==> src/rtl/store_commit_arbiter_if.sv <==
`default_nettype none
// ============================================================================
// Module      : store_commit_arbiter_if
// Description : Retire, load-unit and Dcache signals of the store commit
//               arbiter. The slave modport is the arbiter's view and the
//               master modport is the view of the surrounding pipeline.
// Revision    : 1.0 - initial release
// ============================================================================
interface store_commit_arbiter_if #(
  parameter int XLEN     = 32,
  parameter int SB_DEPTH = 4
);
  localparam int CNT_W = $clog2(SB_DEPTH) + 1;

  // retire -> store buffer
  logic             st_req;
  logic [XLEN-1:0]  st_addr;
  logic [63:0]      st_data;
  logic             sb_full;
  logic [CNT_W-1:0] sb_count;

  // load unit
  logic             ld_req;
  logic [XLEN-1:0]  ld_addr;
  logic             ld_grant;
  logic [63:0]      ld_data;

  // Dcache port
  logic             dc_req;
  logic [1:0]       dc_cmd;
  logic [XLEN-1:0]  dc_addr;
  logic [63:0]      dc_wdata;
  logic             dc_ready;
  logic [63:0]      dc_rdata;

  modport slave (
    input  st_req, st_addr, st_data, ld_req, ld_addr, dc_ready, dc_rdata,
    output sb_full, sb_count, ld_grant, ld_data, dc_req, dc_cmd, dc_addr, dc_wdata
  );

  modport master (
    output st_req, st_addr, st_data, ld_req, ld_addr, dc_ready, dc_rdata,
    input  sb_full, sb_count, ld_grant, ld_data, dc_req, dc_cmd, dc_addr, dc_wdata
  );
endinterface
`default_nettype wire

==> src/rtl/store_commit_arbiter.sv <==
`default_nettype none
// ============================================================================
// Module      : store_commit_arbiter
// Description : Buffers retired store dwords in a FIFO, arbitrates the single
//               Dcache port between buffered stores and load-unit reads
//               (starvation and full-buffer drain control) and forwards
//               buffered dwords to matching loads.
// Revision    : 1.0 - initial release
// ============================================================================
module store_commit_arbiter #(
  parameter int XLEN         = 32,
  parameter int SB_DEPTH     = 4,
  parameter int STARVE_LIMIT = 4
) (
  input  logic                  clk,
  input  logic                  rst,
  store_commit_arbiter_if.slave bus
);

  localparam int PTR_W = $clog2(SB_DEPTH);
  localparam int CNT_W = PTR_W + 1;
  localparam int STV_W = $clog2(STARVE_LIMIT + 1);
  localparam int TAG_W = XLEN - 3;

  localparam logic [1:0] BUS_NONE  = 2'd0;
  localparam logic [1:0] BUS_LOAD  = 2'd1;
  localparam logic [1:0] BUS_STORE = 2'd2;

  typedef enum logic [0:0] {
    ST_NORMAL = 1'b0,
    ST_DRAIN  = 1'b1
  } state_t;

  typedef enum logic [1:0] {
    OWN_NONE  = 2'd0,
    OWN_LOAD  = 2'd1,
    OWN_STORE = 2'd2
  } owner_t;

  // Buffer storage keeps only the dword tag; stores are always dword aligned.
  logic [SB_DEPTH-1:0][TAG_W-1:0] tag_q, tag_d;
  logic [SB_DEPTH-1:0][63:0]      data_q, data_d;
  logic [PTR_W-1:0]               head_q, head_d;
  logic [PTR_W-1:0]               tail_q, tail_d;
  logic [CNT_W-1:0]               count_q, count_d;
  logic [STV_W-1:0]               starve_q, starve_d;
  state_t                         state_q, state_d;
  owner_t                         owner_q, owner_d;

  logic        full;
  logic        enq;
  logic        deq;
  logic        fwd_hit;
  logic [63:0] fwd_data;
  logic        load_cand;
  logic        store_cand;
  owner_t      owner_cur;
  logic        load_done;
  logic        store_done;
  logic        unused_addr_lsbs;

  // Full comes from the registered count only, so a same-cycle dequeue never frees a slot early.
  assign full       = (count_q == CNT_W'(SB_DEPTH));
  assign enq        = bus.st_req && !full;
  assign load_done  = (owner_cur == OWN_LOAD) && bus.dc_ready;
  assign store_done = (owner_cur == OWN_STORE) && bus.dc_ready;
  assign deq        = store_done;

  assign bus.sb_full  = full;
  assign bus.sb_count = count_q;

  // Sub-dword address bits never reach the cache or the forwarding compare.
  assign unused_addr_lsbs = ^{bus.st_addr[2:0], bus.ld_addr[2:0]};

  // Forwarding: youngest valid entry with a matching dword tag wins. Registered
  // entries only, so a store enqueued this cycle is not seen. Disabled while a
  // Dcache load already owns the port so the outstanding load completes alone.
  always_comb begin
    fwd_hit  = 1'b0;
    fwd_data = '0;
    for (int i = 0; i < SB_DEPTH; i++) begin
      if (bus.ld_req && (owner_q != OWN_LOAD) && (CNT_W'(i) < count_q) &&
          (tag_q[head_q + PTR_W'(i)] == bus.ld_addr[XLEN-1:3])) begin
        fwd_hit  = 1'b1;
        fwd_data = data_q[head_q + PTR_W'(i)];
      end
    end
  end

  // Port owner: a locked owner keeps the port, otherwise pick by drain state.
  always_comb begin
    load_cand  = bus.ld_req && !fwd_hit;
    store_cand = (count_q != '0);
    owner_cur  = owner_q;
    if (owner_q == OWN_NONE) begin
      if (state_q == ST_DRAIN) begin
        if (store_cand)     owner_cur = OWN_STORE;
        else if (load_cand) owner_cur = OWN_LOAD;
        else                owner_cur = OWN_NONE;
      end else begin
        if (load_cand)       owner_cur = OWN_LOAD;
        else if (store_cand) owner_cur = OWN_STORE;
        else                 owner_cur = OWN_NONE;
      end
    end
  end

  // Dcache request payload; held stable while locked because the head entry and
  // the load address cannot change until dc_ready.
  always_comb begin
    bus.dc_req   = 1'b0;
    bus.dc_cmd   = BUS_NONE;
    bus.dc_addr  = '0;
    bus.dc_wdata = '0;
    case (owner_cur)
      OWN_LOAD: begin
        bus.dc_req  = 1'b1;
        bus.dc_cmd  = BUS_LOAD;
        bus.dc_addr = {bus.ld_addr[XLEN-1:3], 3'b000};
      end
      OWN_STORE: begin
        bus.dc_req   = 1'b1;
        bus.dc_cmd   = BUS_STORE;
        bus.dc_addr  = {tag_q[head_q], 3'b000};
        bus.dc_wdata = data_q[head_q];
      end
      default: begin
      end
    endcase
  end

  // Load return: forwarded dword or Dcache data on completion.
  always_comb begin
    bus.ld_grant = 1'b0;
    bus.ld_data  = '0;
    if (fwd_hit) begin
      bus.ld_grant = 1'b1;
      bus.ld_data  = fwd_data;
    end else if (load_done) begin
      bus.ld_grant = 1'b1;
      bus.ld_data  = bus.dc_rdata;
    end
  end

  // FIFO next state: write at tail, retire head on store completion.
  always_comb begin
    tag_d  = tag_q;
    data_d = data_q;
    head_d = head_q;
    tail_d = tail_q;
    if (enq) begin
      tag_d[tail_q]  = bus.st_addr[XLEN-1:3];
      data_d[tail_q] = bus.st_data;
      tail_d         = tail_q + 1'b1;
    end
    if (deq) begin
      head_d = head_q + 1'b1;
    end
    count_d = count_q + CNT_W'(enq) - CNT_W'(deq);
  end

  // Starvation counter, drain FSM and owner lock next state. Drain entry looks at
  // the next-cycle count/starve values so it takes effect the cycle after the
  // limit is reached.
  always_comb begin
    starve_d = starve_q;
    if (store_done || (count_q == '0)) begin
      starve_d = '0;
    end else if (load_done && (starve_q != STV_W'(STARVE_LIMIT))) begin
      starve_d = starve_q + 1'b1;
    end

    state_d = state_q;
    case (state_q)
      ST_NORMAL: begin
        if ((count_d == CNT_W'(SB_DEPTH)) || (starve_d == STV_W'(STARVE_LIMIT))) begin
          state_d = ST_DRAIN;
        end
      end
      ST_DRAIN: begin
        if ((store_done && (count_d < CNT_W'(SB_DEPTH / 2))) || (count_q == '0)) begin
          state_d = ST_NORMAL;
        end
      end
      default: state_d = ST_NORMAL;
    endcase

    owner_d = OWN_NONE;
    if ((owner_cur != OWN_NONE) && !bus.dc_ready) begin
      owner_d = owner_cur;
    end
  end

  // State registers; reset abandons any outstanding request and buffered stores.
  always_ff @(posedge clk or posedge rst) begin
    if (rst) begin
      tag_q    <= '0;
      data_q   <= '0;
      head_q   <= '0;
      tail_q   <= '0;
      count_q  <= '0;
      starve_q <= '0;
      state_q  <= ST_NORMAL;
      owner_q  <= OWN_NONE;
    end else begin
      tag_q    <= tag_d;
      data_q   <= data_d;
      head_q   <= head_d;
      tail_q   <= tail_d;
      count_q  <= count_d;
      starve_q <= starve_d;
      state_q  <= state_d;
      owner_q  <= owner_d;
    end
  end

  // Retire must respect sb_full; a push while full is dropped.
  a_no_push_when_full : assert property (@(posedge clk) disable iff (rst) !(bus.st_req && full));

endmodule
`default_nettype wire

==> src/flat_wrapper.sv <==
// flat-port wrapper written by rule: the top's interface ports become plain ports
module store_commit_arbiter_flat 
#(
  parameter int XLEN         = 32,
  parameter int SB_DEPTH     = 4,
  parameter int STARVE_LIMIT = 4
)
  (clk, rst, bus_st_req, bus_st_addr, bus_st_data, bus_ld_req, bus_ld_addr, bus_dc_ready, bus_dc_rdata, bus_sb_full, bus_sb_count, bus_ld_grant, bus_ld_data, bus_dc_req, bus_dc_cmd, bus_dc_addr, bus_dc_wdata);
  store_commit_arbiter_if #(.XLEN(XLEN), .SB_DEPTH(SB_DEPTH)) bus_i ();
  input  logic clk;
  input  logic rst;
  input wire logic [$bits(bus_i.st_req)-1:0] bus_st_req;
  input wire logic [$bits(bus_i.st_addr)-1:0] bus_st_addr;
  input wire logic [$bits(bus_i.st_data)-1:0] bus_st_data;
  input wire logic [$bits(bus_i.ld_req)-1:0] bus_ld_req;
  input wire logic [$bits(bus_i.ld_addr)-1:0] bus_ld_addr;
  input wire logic [$bits(bus_i.dc_ready)-1:0] bus_dc_ready;
  input wire logic [$bits(bus_i.dc_rdata)-1:0] bus_dc_rdata;
  output wire logic [$bits(bus_i.sb_full)-1:0] bus_sb_full;
  output wire logic [$bits(bus_i.sb_count)-1:0] bus_sb_count;
  output wire logic [$bits(bus_i.ld_grant)-1:0] bus_ld_grant;
  output wire logic [$bits(bus_i.ld_data)-1:0] bus_ld_data;
  output wire logic [$bits(bus_i.dc_req)-1:0] bus_dc_req;
  output wire logic [$bits(bus_i.dc_cmd)-1:0] bus_dc_cmd;
  output wire logic [$bits(bus_i.dc_addr)-1:0] bus_dc_addr;
  output wire logic [$bits(bus_i.dc_wdata)-1:0] bus_dc_wdata;
  assign bus_i.st_req = bus_st_req;
  assign bus_i.st_addr = bus_st_addr;
  assign bus_i.st_data = bus_st_data;
  assign bus_i.ld_req = bus_ld_req;
  assign bus_i.ld_addr = bus_ld_addr;
  assign bus_i.dc_ready = bus_dc_ready;
  assign bus_i.dc_rdata = bus_dc_rdata;
  assign bus_sb_full = bus_i.sb_full;
  assign bus_sb_count = bus_i.sb_count;
  assign bus_ld_grant = bus_i.ld_grant;
  assign bus_ld_data = bus_i.ld_data;
  assign bus_dc_req = bus_i.dc_req;
  assign bus_dc_cmd = bus_i.dc_cmd;
  assign bus_dc_addr = bus_i.dc_addr;
  assign bus_dc_wdata = bus_i.dc_wdata;
  store_commit_arbiter #(.XLEN(XLEN), .SB_DEPTH(SB_DEPTH), .STARVE_LIMIT(STARVE_LIMIT)) u_core (.clk(clk), .rst(rst), .bus(bus_i));
endmodule
==> config.mk <==
export PLATFORM = ihp-sg13g2
export DESIGN_NAME = store_commit_arbiter_flat
export DESIGN_NICKNAME = d
export VERILOG_FILES = /design/src/rtl/store_commit_arbiter_if.sv /design/src/rtl/store_commit_arbiter.sv /design/src/flat_wrapper.sv
export SDC_FILE = /design/constraint.sdc
export NUM_CORES = 2
export LEC_CHECK = 0
export BUFFER_PORTS_ARGS = -buffer_cell sg13g2_buf_2
export CAP_MARGIN = 10
export CORE_UTILIZATION = 60
export DETAILED_ROUTE_END_ITERATION = 8
export PLACE_DENSITY = 0.82
export SETUP_SLACK_MARGIN = 0.05
export SLEW_MARGIN = 30
export SYNTH_ARGS = -nofsm -noshare
export SYNTH_HDL_FRONTEND = slang
export SYNTH_SLANG_ARGS = --single-unit
==> constraint.sdc <==
create_clock -name clk -period 13.1 [get_ports clk]
set_input_delay 1.965 -clock clk [delete_from_list [all_inputs] [get_ports clk]]
set_output_delay 1.965 -clock clk [all_outputs]
set_load 0.02 [all_outputs]
# --- Yosys cells after proc, flatten, opt, wreduce, memory -nomap -nowiden ---
# Index checks and enable logic that the tools add are counted.
op_classes:
  addsub: 7
  mul: 0
  div_mod_pow: 0
  order_cmp: 11
  n_eq_ne: 11
  shift: 0
  n_mux: 50
  n_bitwise: 1
  n_reduce_logical: 28
ops:
  columns: ["operator", "n"]
  rows:
  - ["64-bit two-way mux", 12]
  - ["64-bit binary-select mux with 2-bit select", 4]
  - ["256-bit bitwise mux", 1]
  - ["29-bit binary-select mux with 2-bit select", 4]
  - ["29-bit two-way mux", 5]
  - ["64-bit demux with 2-bit select", 1]
  - ["116-bit bitwise mux", 1]
  - ["29-bit equality test", 4]
  - ["32-bit case mux with 2 select lines", 1]
  - ["29-bit demux with 2-bit select", 1]
  - ["1-bit logical AND", 17]
  - ["2-bit by 3-bit < comparator with 1-bit output (second input constant)", 5]
  - ["2-bit two-way mux", 6]
  - ["1-bit two-way mux", 10]
  - ["3-bit equality test (second input constant)", 3]
  - ["1-bit by 3-bit < comparator with 1-bit output (first input constant)", 2]
  - ["2-bit by 3-bit < comparator with 1-bit output (first input constant)", 2]
  - ["3-bit two-way mux", 2]
  - ["2-bit by 1-bit adder with 2-bit output (second input constant)", 2]
  - ["2-bit adder (second input constant)", 2]
  - ["2-bit case mux with 2 select lines", 1]
  - ["3-bit by 1-bit adder with 3-bit output", 1]
  - ["3-bit by 1-bit adder with 3-bit output (second input constant)", 1]
  - ["1-bit logical NOT", 3]
  - ["15 further kinds", 17]
totals:
  register_bits: 385
  latchBits: 0
  ram_bits: 0
  romBits: 0
  in_bits: 197
  out_inout_bits: 168
  word_cells: 122
  memories: 0

# --- Depth between registers and ports, before layout ---
depth:
  word_depth: 23
  ltp_mapped: 18
  mapped_depth_nobuf: 11

# --- Worst setup path before layout ---
# OpenSTA, ideal clock, no wires.
synth_timing:
  kind: "input to output"
  startpoint: "input bus_ld_req"
  endpoint: "output bus_dc_wdata[54]"
  arrival_ns: 3.594
  t_required_ns: 11.135
  setup_slack_ns: 7.541
  stages: 14
  n_path_buf: 4
  path_cell_list: "buf_1 > inv_1 > a221oi_1 > nand4_1 > or4_1 > or4_1 > nor4_1 > nor4_2 > a21o_1 > a21oi_2 > buf_8 > buf_16 > buf_8 > and2_1"
synth_between:
  elab_chain_cells: 15
  elab_cells_between_ends: 22
  classes_between: "1 x eq/ne; 10 x mux; 11 x reduce/logical"
synth_lines:
  columns: ["item", "line_no", "text"]
  rows:
  - ["from (decl)", "flat_wrapper.sv:15", "input wire logic [$bits(bus_i.ld_req)-1:0] bus_ld_req;"]
  - ["1-bit logical AND (3 in series)", "store_commit_arbiter.sv:82", "if (bus.ld_req && (owner_q != OWN_LOAD) && (CNT_W'(i) < count_q) &&"]
  - ["1-bit two-way mux (4 in series)", "store_commit_arbiter.sv:82", null]
  - ["1-bit logical NOT", "store_commit_arbiter.sv:92", "load_cand = bus.ld_req && !fwd_hit;"]
  - ["1-bit logical AND *", "store_commit_arbiter.sv:92", null]
  - ["1-bit two-way mux", "store_commit_arbiter.sv:98", "else if (load_cand) owner_cur = OWN_LOAD;"]
  - ["2-bit two-way mux", "store_commit_arbiter.sv:97", "if (store_cand) owner_cur = OWN_STORE;"]
  - ["2-bit two-way mux *", "store_commit_arbiter.sv:96", "if (state_q == ST_DRAIN) begin"]
  - ["2-bit two-way mux *", "store_commit_arbiter.sv:95", "if (owner_q == OWN_NONE) begin"]
  - ["2-bit equality test *", "store_commit_arbiter.sv:115", "case (owner_cur)"]
  - ["64-bit two-way mux *", "store_commit_arbiter.sv:115", null]
  - ["to (decl)", "flat_wrapper.sv:26", "output wire logic [$bits(bus_i.dc_wdata)-1:0] bus_dc_wdata;"]
# Every way passes the cells marked *; elsewhere a longest branch is shown, timed or not.

# --- Worst setup path after layout ---
layout_timing:
  startpoint: "input bus_ld_addr[29]"
  endpoint: "output bus_ld_data[40]"
layout_between:
  elab_chain_cells: 16
  elab_cells_between_ends: 27
  classes_between: "5 x eq/ne; 15 x mux; 7 x reduce/logical"
layout_lines:
  columns: ["item", "line_no", "text"]
  rows:
  - ["from (decl)", "flat_wrapper.sv:16", "input wire logic [$bits(bus_i.ld_addr)-1:0] bus_ld_addr;"]
  - ["29-bit equality test", "store_commit_arbiter.sv:83", "(tag_q[head_q + PTR_W'(i)] == bus.ld_addr[XLEN-1:3])) begin"]
  - ["1-bit logical AND", "store_commit_arbiter.sv:82", null]
  - ["1-bit two-way mux (4 in series)", "store_commit_arbiter.sv:82", null]
  - ["1-bit logical NOT", "store_commit_arbiter.sv:92", null]
  - ["1-bit logical AND", "store_commit_arbiter.sv:92", null]
  - ["1-bit two-way mux", "store_commit_arbiter.sv:98", null]
  - ["2-bit two-way mux", "store_commit_arbiter.sv:97", null]
  - ["2-bit two-way mux", "store_commit_arbiter.sv:96", null]
  - ["2-bit two-way mux", "store_commit_arbiter.sv:95", null]
  - ["2-bit by 1-bit equality test with 1-bit output", "store_commit_arbiter.sv:65", "assign load_done = (owner_cur == OWN_LOAD) && bus.dc_ready;"]
  - ["1-bit logical AND", "store_commit_arbiter.sv:65", null]
  - ["64-bit two-way mux", "store_commit_arbiter.sv:139", "end else if (load_done) begin"]
  - ["64-bit two-way mux *", "store_commit_arbiter.sv:136", "if (fwd_hit) begin"]
  - ["to (decl)", "flat_wrapper.sv:22", "output wire logic [$bits(bus_i.ld_data)-1:0] bus_ld_data;"]
# Marks and branches as above.

==> results <==
- In this run the standard cell core region covers 87,300 sq um.
- The final worst slack is 5.55 ns.
- The capturing element type of the critical path is an output port.
- Dividing total power by cell area gives a power density of 132 nW/um^2.
- For the final database, setup skew stands at 0.00802 ns.
- The first global-routing pass estimated 185 mm of wire.
- The number of stages on the worst hold path is 1.
- The dominant combinational cell family by area after synthesis is multiplexers.
- In the post-synthesis netlist, the biggest area contributors are dfrbpq_1, mux2_1, o21ai_1.
- The iteration count of the initial detailed-routing pass is 5.
- In this run the critical register-to-register path is captured at u_core.state_q$_DFF_PP0_.
- The area of the die is 110,000 sq um.
- For this run, the leading register cell type out of synthesis is dfrbpq_1.
- The class of the tightest hold or removal check is register to register.
- The total inserted antenna cells is 0.
- After synthesis the cells add up to ~53,000 sq um.
- For the pin with the worst max-slew slack, the measured transition is slightly below 0.7 ns.
- The peak supply drop is about 2 mV.
- The timing-limited maximum frequency is 133 MHz.
- The number of DRC markers after the initial detailed-route iteration is 2,212.
- The ratio of cells with drive above 1 in the final layout is 12.4%.
- Measured in cells, the most critical reg-to-reg path has a length of 17.
- The post-detailed-placement half-perimeter wirelength is 98.8 mm.
- The number of nets in the finished design is 3,689.
- The final count of hold timing violations is 0.
- The TritonCTS sink count is 385.
- TritonCTS built the clock tree.
- After layout, the worst path uses 57.6% of the clock period.
- The analysis attributes to cell leakage a power of 2250 nW.
- At the worst endpoint, the required time is ~11 ns.
- The final route contains 25,225 vias.
- For this block, wires on Metal2 add up to 59.9 mm.
- The floorplan step set the die height to 331 um.
- After layout, the design draws a total of about 7.8 mW.
- Synthesis inferred 385 register bits.
- The portion of synthesized area spent on multiplexers is 35.2%.
- Buffers inserted to repair hold after CTS numbered 0.
- The commonest cells after synthesis are mux2_1, dfrbpq_1, o21ai_1, nand2_1, nor2_1.
- Synthesis handed over a netlist of 2,989 instances.
- The layout overhead on the synthesized area is 11.3%.
- 365 I/O pins were placed.
- The routed length per placed instance is 35.1 um.
- The xor-xnor portion of the synthesized cell area is 2.48%.
- The post-route DRC violation count is 0.
- The capture endpoint of the worst hold path is u_core.tail_q[1]$_DFFE_PP0P_.
- Port buffering added 355 buffers.
- In this run the most critical hold path is launched from u_core.tail_q[1]$_DFFE_PP0P_.
- The max-capacitance violation count is 0.
- The H-tree was split into 3 levels.
- The startpoint class of the critical path is a primary input.
- In the final timing run, aggregate negative setup slack is 0 ns.
- The flow ran to the end, and the final reports show no timing, DRC or antenna violations.
- The clock-pin slew on the worst setup and hold paths is 0.02 ns.
- The simple-gate portion of the synthesized area is a little under an eighth.
- The count of distinct cell types in the synthesized netlist is 34.
- The worst path needs approximately 7.5 ns of the cycle, external delays included.
- The most common cell in the synthesized netlist is mux2_1.
- The worst slack after detailed placement is 5.61 ns.
- The setup violation total in the final timing report is 0.
- The count of buffering cells on the critical path with inverters included is 12.
- The maximum number of buffers from clock root to sink is 3.
- The longest individual stage delay on the worst path is 0.53 ns.
- Dividing the detail-routed via count by the number of cells gives 7.21.
- The mean area per synthesized cell is 17.6 sq um.
- The cell type of the slowest stage on the worst timing path is nor3_1.
- The worst path arrival time is 5.58 ns.
- The via count of the first global-routing pass came to 24,659.
- Traced cell by cell, the critical path runs through buf_2 -> inv_1 -> buf_1 -> or3_1 -> nand4_1 -> nor4_1 -> nand4_1 -> nor3_1 -> buf_1 -> buf_1 -> buf_1 -> buf_1 -> buf_1 -> buf_1 -> buf_1 -> buf_1 -> o21ai_1 -> o21ai_1 -> o21ai_1 -> a21o_1 -> buf_2.
- The cell type contributing the most total cell area after synthesis is dfrbpq_1.
- Once placement completed, the tool counted placed cells totaling roughly 3,400.
- Summed over its instances, the top area cell type makes up 35.8% of the synthesized netlist area.
- The number of synthesis warnings is 1.
- The worst slew margin relative to its limit is 73.2%.
- The largest fanout on the critical path is 8.
- Global routing used 14.1% of the available tracks across all layers.
- The max-fanout violation count is 0.
- Setup repair after global routing left no endpoint under its margin.
- The tree is rooted in a buf_16.
- The number of tap cells inserted is 0.
- The worst register-to-register path begins at u_core.head_q[0]$_DFFE_PP0P_.
- For this run the aggregate overflow at the end of global routing stands at 0.
- The post-layout instance count excluding filler cells is 3,499.
- At the later pin of the worst-skew pair, clock insertion delay measures 0.29 ns.
- The wire length on Metal3 is 52.5 mm.
- After clock tree synthesis, the setup repair step added 0 buffers.
- The initial antenna violation count was 0.
- The post-cts repair resize count is 0.
- The worst register-to-register path has a setup slack of 9.07 ns.
- The complex-gate fraction of the synthesized area is 8.48%.
- The detail route stage leaves a number of antenna-violating nets equal to 0.
- The final RePlAce weighted congestion is 0.660.
- The worst-case hold slack is roughly 0.33 ns.
- The starting utilization of the core area is 60.4%.
- After synthesis, flip-flops and latches occupy 35.8% of the total area.
- The path type of the worst setup path is primary input to output port.
- The total wire length is 123 mm.
- The die is 331 um wide.
- Buffers inserted during clock tree synthesis total 58.
- The cell family contributing the most delay on the critical path is buffers and inverters.
- The routed design uses 10.1 mm of Metal4 wire.
- The pin count of the biggest net entering global routing is 9.
- The final number of max-transition violations is 0.
- Counting stages on the worst path, the most repeated cell is buf_1.
- After floorplanning, the core was divided into 78 placement rows.
==> layout make-up <==
class	count	area (sq um)
inverters	48	261
clock buffers	66	2990
multi-input cells	2274	30600
flip-flops and latches	385	18900
fillers	3938	28600
clock inverters	1	5.44
tie cells	3	21.8
repair buffers	722	5880
==> registers in the layout, summed over array words and instances (netlist names) <==
name and flops:
u_core.data_q 256, u_core.tag_q 116, u_core.bus.sb_count 3, u_core.starve_q 3
u_core.head_q 2, u_core.owner_q 2, u_core.tail_q 2, u_core.state_q 1
==> cells by family (layout without fill, tap and decap cells) <==
group,after synthesis,after routing
mux,995,995
buf+inv,329,837
other cells,1,3
simple gates,740,740
compound gates,449,449
flops,385,385
xor+xnor,90,90
==> power by group <==
group          internal, mW  switching, mW
Combinational          2.01           1.89
Clock                 0.731          0.368
Sequential             2.41          0.345
==> worst max path at each step <==
stage                    startpoint                          endpoint  slack [ns]  depth (start not counted)
finish              bus_ld_addr[29]                   bus_ld_data[40]        5.55                         21
global route        bus_ld_addr[29]                   bus_ld_data[34]        5.22                         21
CTS                 bus_ld_addr[29]                   bus_ld_data[41]        5.61                         21
detailed placement  bus_ld_addr[29]                   bus_ld_data[41]        5.61                         21
global placement    bus_ld_addr[29]                   bus_ld_data[40]        5.68                         21
floorplan                       rst  u_core.bus.sb_count[0]$_DFF_PP0_        4.45                          1
==> cells in the final DEF (no fill, tap or decap), types with 8 or more instances in the layout <==
| cell | n |
|---|---|
| nand2b_1 | 21 |
| nor2_1 | 168 |
| or2_1 | 30 |
| xnor2_1 | 89 |
| nand3_1 | 28 |
| o21ai_1 | 304 |
| dfrbpq_1 | 385 |
| and2_1 | 73 |
| nand3b_1 | 10 |
| nor4_1 | 16 |
| buf_1 | 367 |
| nand2_1 | 281 |
| a21o_1 | 76 |
| a221oi_1 | 14 |
| or3_1 | 9 |
| or4_1 | 13 |
| nor3_1 | 25 |
| a22oi_1 | 22 |
| inv_1 | 49 |
| and4_1 | 8 |
| nor4_2 | 9 |
| nor2b_1 | 11 |
| buf_16 | 66 |
| a21oi_1 | 32 |
| mux4_1 | 26 |
| buf_2 | 355 |
| nand4_1 | 38 |
| mux2_1 | 966 |
==> through the flow <==
stage | util, % | cell area (sq um)
floorplan | - | 52700
global placement | 63.8 | 55700
detailed placement | 63.8 | 55700
CTS | 67.2 | 58700
global route | 67.2 | 58700
finish | 67.2 | 58700
==> routing by layer <==
layer   up-vias  GRT usage (%)  share of wire [%]
Metal5        -         0.0185               0.33
Metal3     1334           21.4                 43
Metal4       64           1.59                8.2
Metal1    11948              -                  -
Metal2    11879           34.8                 49
Power figures use the tool's default switching activity.
